===== src/rtl/pcie_tx_pkg.sv =====
// Shared PCIe transmit-path constants: scrambler seed, polynomial taps and
// the K-codes the scrambler reacts to.
package pcie_tx_pkg;

  localparam logic [15:0] SCR_SEED = 16'hFFFF;
  // Galois taps for x^16+x^5+x^4+x^3+1; the x^16 term is the shifted-out MSB
  localparam logic [15:0] SCR_POLY = 16'h0039;
  localparam logic [7:0]  COM_K    = 8'hBC;
  localparam logic [7:0]  SKP_K    = 8'h1C;

  typedef enum logic [1:0] {
    SYM_DATA = 2'd0,
    SYM_COM  = 2'd1,
    SYM_SKP  = 2'd2
  } sym_class_e;

endpackage


===== src/rtl/scr_lfsr_step.sv =====
// One symbol's worth of scrambler LFSR: eight Galois bit-steps plus the
// scramble byte taken from the incoming (pre-advance) state.
module scr_lfsr_step
  import pcie_tx_pkg::*;
#(
  parameter logic [15:0] POLY = SCR_POLY
) (
  input  logic [15:0] lfsr,
  output logic [15:0] lfsr_next,
  output logic [7:0]  scr_byte
);

  // Scramble bit i comes from lfsr[15-i], i.e. the top byte bit-reversed
  always_comb begin
    scr_byte = '0;
    for (int i = 0; i < 8; i++) begin
      scr_byte[i] = lfsr[15-i];
    end
  end

  always_comb begin
    lfsr_next = lfsr;
    for (int i = 0; i < 8; i++) begin
      if (lfsr_next[15]) lfsr_next = {lfsr_next[14:0], 1'b0} ^ POLY;
      else               lfsr_next = {lfsr_next[14:0], 1'b0};
    end
  end

endmodule


===== src/rtl/tx_scrambler.sv =====
// PCIe transmit scrambler: one-entry registered output stage with a 16-bit
// LFSR that reseeds on COM, holds on SKP and advances on every other symbol.
module tx_scrambler
  import pcie_tx_pkg::*;
#(
  parameter logic [15:0] SEED    = SCR_SEED,
  parameter logic [7:0]  COM_SYM = COM_K,
  parameter logic [7:0]  SKP_SYM = SKP_K
) (
  input  logic       pclk,
  input  logic       reset_n,
  input  logic       in_valid,
  output logic       in_ready,
  input  logic [7:0] in_data,
  input  logic       in_k,
  input  logic       in_ts,
  input  logic       scramble_en,
  input  logic       lfsr_reinit,
  output logic       out_valid,
  input  logic       out_ready,
  output logic [7:0] out_data,
  output logic       out_k
);

  logic [15:0] lfsr;
  logic [15:0] lfsr_adv;
  logic [15:0] lfsr_d;
  logic [7:0]  scr_byte;
  logic [7:0]  sym_d;
  logic        accept;
  sym_class_e  sym_class;

  scr_lfsr_step #(.POLY(SCR_POLY)) u_step (
    .lfsr      (lfsr),
    .lfsr_next (lfsr_adv),
    .scr_byte  (scr_byte)
  );

  assign in_ready = !out_valid || out_ready;
  assign accept   = in_valid && in_ready;

  always_comb begin
    sym_class = SYM_DATA;
    if (in_k && (in_data == COM_SYM))      sym_class = SYM_COM;
    else if (in_k && (in_data == SKP_SYM)) sym_class = SYM_SKP;
  end

  // A same-cycle reinit still lets the accepted symbol use the old state
  always_comb begin
    lfsr_d = lfsr;
    if (accept) begin
      case (sym_class)
        SYM_COM: lfsr_d = SEED;
        SYM_SKP: lfsr_d = lfsr;
        default: lfsr_d = lfsr_adv;
      endcase
    end
    if (lfsr_reinit) lfsr_d = SEED;
  end

  always_comb begin
    sym_d = in_data;
    if (scramble_en && !in_k && !in_ts) sym_d = in_data ^ scr_byte;
  end

  always_ff @(posedge pclk or negedge reset_n) begin
    if (!reset_n) begin
      lfsr      <= SEED;
      out_valid <= 1'b0;
      out_data  <= 8'h00;
      out_k     <= 1'b0;
    end else begin
      lfsr <= lfsr_d;
      if (accept) begin
        out_valid <= 1'b1;
        out_data  <= sym_d;
        out_k     <= in_k;
      end else if (out_ready) begin
        out_valid <= 1'b0;
      end
    end
  end

endmodule

===== config.mk =====
export PLATFORM = ihp-sg13g2
export DESIGN_NAME = tx_scrambler
export DESIGN_NICKNAME = d
export VERILOG_FILES = /design/src/rtl/pcie_tx_pkg.sv /design/src/rtl/scr_lfsr_step.sv /design/src/rtl/tx_scrambler.sv
export SDC_FILE = /design/constraint.sdc
export NUM_CORES = 1
export LEC_CHECK = 0
export BUFFER_PORTS_ARGS = -buffer_cell sg13g2_buf_4
export CAP_MARGIN = 20
export CORE_MARGIN = 17
export CORE_UTILIZATION = 45
export DETAILED_ROUTE_END_ITERATION = 7
export PLACE_DENSITY = 0.76
export SETUP_SLACK_MARGIN = 0.5
export SLEW_MARGIN = 20
export SYNTH_ARGS = -nofsm -noshare
export SYNTH_HDL_FRONTEND = slang
export SYNTH_SLANG_ARGS = --single-unit

===== constraint.sdc =====
create_clock -name pclk -period 1.1 [get_ports pclk]
set_input_delay 0.11 -clock pclk [delete_from_list [all_inputs] [get_ports pclk]]
set_output_delay 0.11 -clock pclk [all_outputs]
set_load 0.03 [all_outputs]

==> metrics.txt, run 1 <==
status complete, no violations; critical path class register to register; routed length per instance 25.4 um; Post-Synthesis Net Count 148; Max FO, Critical Path 6; Synth Instances 132; worst slack at placement 106 ps; top-level I/O count 27; fin. max-slew vios 0; first-pass GRT wire length 7.10 mm; Reg2Reg Launch Point out_valid; clk slew on worst S/H paths 50 ps; Max Freq 1130 MHz; CP startpoint kind register; final worst slack 216 ps; DP HPWL 3.44 mm; flops & latches, synth 26; hold depth 2; Seq/Total Area, Yosys 51.9%; Worst slew margin 90.7%; library cells used by synthesis 19; commonest non-fill, non-tap cell in the layout xnor2_1; crit path launch out_valid; Initial DRT Pass Iterations 6; Hold Startpoint in_valid; number of nets in the layout 200; slowest stage delay, CP 200 ps; initial antenna violation count 0; total grt overflow 0; vias in the first global route 1062; mean post-synth cell area 18.6 um^2; Setup Viol. Count Final 0; unrepaired setup endpoints after global routing yes; ANT nets after route 0; share of cells above drive strength 1 37.0%; Core Area 5270 um^2; final worst path period share 80.4%; Hold/Removal Path Class input port to register; Initial Utilization 46.6%; cell row count 19; routed wire length 4.68 mm; critical path's slowest cell dfrbpq_2; Netlist Area Pre-Place 2460 um^2; Final GP Congestion 0.468; Max Root-Sink Buffers 2; clk root buf buf_4; antenna cells 0; max_cap viols 0; Hold Buf Count CTS 0; routed vias 1023; Lkg Pwr 154 nW; Clock Latency Late Sink 190 ps; tap cells 0; Yosys Warn Count 1; CP cell instances nand2b_2 -> nand3b_1 -> a21o_1 -> buf_8 -> o21ai_1; most frequent cells in the layout xnor2_1 (23), buf_4 (21), o21ai_1 (18); Layout area overhead 31.0%; final clock skew 1.41 ps; CTS tree done; max-fanout violation count 0; Die Y 108 um; Crit. End Element register; port bufs 26; CP arrival 940 ps; GRT Overall Usage 5.79%; R2R depth 5; fin crit period 884 ps; CTS Sinks 26; Final TNS setup 0 ps; largest net degree at the start of global routing 9; H-tree lvl count 2; cts bufs inserted 5; final hold vios 0; placed cell count 166; DRT iter0 DRCs 71; vias per cell 5.56; Power Dens Cells 724 nW/um^2; Die Width 108 um; post-detailed-route DRC marker count 0; Slew @ Worst Pin 232 ps; Die ar. 11600 um^2; Worst VDD drop 5.44 mV; Layout Cells excl Fill 184; CP required 1160 ps
cell usage after synthesis:
| master | number | area share, % |
|---|---|---|
| a21o_1 | 2 | 1.0 |
| a21oi_1 | 2 | 0.74 |
| a22oi_1 | 6 | 2.6 |
| buf_16 | 1 | 1.8 |
| buf_2 | 2 | 0.74 |
| buf_8 | 1 | 0.96 |
| dfrbpq_1 | 26 | 52 |
| inv_1 | 6 | 1.3 |
| mux2_1 | 1 | 0.74 |
| nand2_1 | 10 | 3.0 |
| nand2_2 | 11 | 4.9 |
| nand2b_1 | 4 | 1.5 |
| nand3b_1 | 1 | 0.52 |
| nor2_1 | 9 | 2.7 |
| nor3_1 | 1 | 0.37 |
| nor4_2 | 1 | 0.89 |
| o21ai_1 | 18 | 6.6 |
| xnor2_1 | 23 | 14 |
| xor2_1 | 7 | 4.1 |
critical path: cells and delay by family (launching register included):
kind | cells | cell delay [ps]
AO/OA/AOI/OAI | 2 | 270
flip-flops | 1 | 200
AND/OR/NAND/NOR | 2 | 170
buffers and inverters | 1 | 100
cell families (layout without fill, tap and decap cells):
group	Yosys count	count (layout)	share of synthesized area, %
muxes	1	1	0.739
xor gates and xnor gates	30	30	17.7
buffers and inverters	10	62	4.87
AOI/OAI and AO/OA	28	28	11.1
and+or+nand+nor	37	37	13.7
DFF	26	26	51.9
final timing paths:
path                            slack [ps]   endpoint
worst min register to register         300    lfsr[3]
worst max register to register         220    lfsr[8]
worst min-delay path                    90  out_valid
worst max-delay path                   220    lfsr[8]
min in group asynchronous              110   lfsr[10]
max in group asynchronous              690   lfsr[13]
registers in the layout, indices dropped and copies added (netlist names):
name and count:
lfsr 16, out_data 8, out_valid 1, out_k 1
layout make-up:
class / count / area (um^2)
clock inverter: 2 / 10.9
clock buffer: 5 / 72.6
fill: 264 / 2060
sequential: 26 / 1290
multi-input combinational: 96 / 1090
timing repair buffer: 49 / 724
inverter: 6 / 32.7
layer usage:
layer	part of all wire [%]	track usage (%)	routed length [um]
Metal4	1.2	0	54
Metal2	57	15.6	2690
Metal3	40	8.50	1890
Metal5	1.0	0	48
per-stage QoR:
| stage | utilization (%) | area, um^2 | hold WS [ps] | power, W |
|---|---|---|---|---|
| 2_1_floorplan | - | 2480 | 207 | 0.00171 |
| 3_3_place_gp | 54.2 | 2860 | 275 | 0.00185 |
| 3_5_place_dp | 54.2 | 2860 | 278 | 0.00186 |
| 4_1_cts | 58.4 | 3080 | 76.6 | 0.00230 |
| 5_1_grt | 61.0 | 3220 | 85.1 | 0.00242 |
| 6_report | 61.0 | 3220 | 86.1 | 0.00233 |
power breakdown:
group | switching (W) | internal, W
combinational | 0.000205 | 0.000260
clock | 0.000199 | 0.000174
sequential | 0.0000744 | 0.00142
total | 0.000478 | 0.00185
timing repair:
item / 4_1_cts / 5_1_grt
resized for setup: 21 / 14
endpoints found under the setup margin: 36 / 37
pin swaps: 12 / 7
setup buffers: 0 / 11
Power figures use the tool's default switching activity.
==> run 2: changes to the inputs <==
Settings changed: PLACE_DENSITY 0.76 to 0.78.
Clock period 1.1 ns to 0.8 ns, I/O delays scaled along.
==> run 2 against run 1 <==
Net effect:
- the flow now finishes with violations (setup timing)
- first-iteration DRC count decreased by 44%
- sequential power grew 37%
- highest routed layer is now Metal4
- critical endpoint unchanged
- combinational power rose by 49%
- routed wire length grew 2.6%
- maximum frequency increased by 0.63%
==> metrics.txt, run 2 (synthesis results as in run 1) <==
finished layout cell area 3410 um^2 (+6.0%); Core Area 5270 um^2 (unchanged); routed wire length 4.80 mm (+2.6%); failing checks setup timing; FILL cells 265 (+0.38%); final worst slack -78.5 ps (-294 ps); critical path's slowest cell dfrbpq_2; ANT nets after route 0 (unchanged); post-detailed-route DRC marker count 0 (unchanged); total grt overflow 0 (unchanged); Setup Viol. Count Final 17 (+17); status finished, violations left; area occupied by multi-input gates 1090 um^2 (+0.17%); biggest regs lfsr x16, out_data x8; CP arrival 940 ps (about the same); first-pass GRT wire length 7.68 mm (+8.2%); crit path launch out_valid; routed vias 1139 (+11%); worst slack at placement -155 ps (-261 ps); tap cells 0 (unchanged); cell row count 19 (unchanged); Sequential Area 1290 um^2 (-0.14%); CTS Sinks 26 (unchanged); Layout Cells excl Fill 207 (+13%); commonest non-fill, non-tap cell in the layout buf_1; vias in the first global route 1170 (+10%); top-level I/O count 27 (unchanged); routed length per instance 23.2 um (-8.8%); CP required 860 ps (-300 ps); largest net degree at the start of global routing 9 (unchanged); clk slew on worst S/H paths 50 ps (about the same); share of cells above drive strength 1 35.3% (-1.7 points); Crit. End Element register; DP HPWL 3.73 mm (+8.4%); initial antenna violation count 0 (unchanged); max_cap viols 0 (unchanged); Die Width 108 um (unchanged); antenna cells 0 (unchanged); H-tree lvl count 2 (unchanged); max FFs per register 16 (unchanged); max-fanout violation count 0 (unchanged); Reg2Reg Launch Point out_valid; Initial Utilization 46.6% (unchanged); Hold Buf Count CTS 0 (unchanged); Max Freq 1140 MHz (+0.63%); final clock skew 5.94 ps (+4.53 ps); Area after DPL 3080 um^2 (+7.5%); port bufs 26 (unchanged); CP bufs+invs 1 (unchanged); Clock Latency Late Sink 200 ps (about the same); Max Root-Sink Buffers 2 (unchanged); Die ar. 11600 um^2 (unchanged); Final GP Congestion 0.449 (-4.0%); most frequent cells in the layout buf_1 (32), buf_4 (24), xnor2_1 (23); GRT Overall Usage 6.28% (+0.49 points); Worst VDD drop 5.19 mV (-4.5%); placed cell count 188 (+13%); Lkg Pwr 144 nW (-6.7%); Die Y 108 um (unchanged); CP startpoint kind register; Power Total 0.00325 W (+40%); Top reg by flops lfsr; Worst slew margin 93.2% (+2.4 points); CTS tree done; critical path class register to register; cell family contributing the most delay on the critical path compound AO/OA/AOI/OAI gates; final hold vios 0 (unchanged); unrepaired setup endpoints after global routing yes; fin. max-slew vios 0 (unchanged); fin crit period 878 ps (-5.55 ps); DRT iter0 DRCs 40 (-44%); Hold/Removal Path Class input port to register; CP cell instances nand2b_2 -> nand3b_1 -> a21o_2 -> buf_8 -> o21ai_1; clk root buf buf_4; vias per cell 5.50 (-1.0%); cts bufs inserted 5 (unchanged); Max FO, Critical Path 5 (-1); slowest stage delay, CP 190 ps (about the same); number of nets in the layout 223 (+12%); Power Dens Cells 954 nW/um^2 (+32%); Initial DRT Pass Iterations 4 (-2); final worst path period share 110% (+29 points); Slew @ Worst Pin 171 ps (-61.1 ps); Hold Startpoint in_valid; Layout area overhead 38.8%; Final TNS setup -675 ps (-675 ps)
run 2: area by class of cell:
class	instances	share of cell area (%)
Clock inverter	2	0.319
Clock buffer	5	2.13
Timing Repair Buffer	72	26.9
Multi-Input combinational cell	96	31.9
Sequential cell	26	37.9
Inverter	6	0.957
run 2: layer usage:
layer	global-route usage, %	wire length, um	part of all wire [%]
Metal5	0	0	0
Metal4	0	55	1.1
Metal3	9.02	1950	41
Metal2	17.1	2790	58
run 2: final timing paths:
path                                     to  slack, ps  depth (start not counted)
worst max-delay path                lfsr[8]        -80                          5
max in group asynchronous       out_data[5]        510                          2
worst max register to register      lfsr[8]        -80                          5
worst min register to register      lfsr[5]        310                          2
worst min-delay path              out_valid         60                          2
min in group asynchronous          lfsr[12]         90                          1
run 2: repair_timing:
action                                  in CTS  in global routing
setup buffers                               10                  2
endpoints found under the setup margin      42                 37
resized for setup                           14                  8
pin swaps                                    5                 14
cloned                                       0                  0
run 2: where the power goes:
| part | internal (W) | switching (W) |
|---|---|---|
| Clock | 0.000239 | 0.000284 |
| Combinational | 0.000386 | 0.000307 |
| Sequential | 0.00195 | 0.0000879 |
run 2: worst reg2reg max path, stage by stage (launching register included):
cell and delay [ps]:
dfrbpq_2 190, nand2b_2 50, nand3b_1 120, a21o_2 190, buf_8 90, o21ai_1 110
run 2: per-stage QoR:
| stage | util (%) | hold slack (ps) |
|---|---|---|
| finish | 64.7 | 56.0 |
| floorplan | - | 177 |
| global placement | 58.3 | 257 |
| global route | 64.7 | 51.1 |
| CTS | 63.5 | 45.9 |
| detailed placement | 58.3 | 257 |
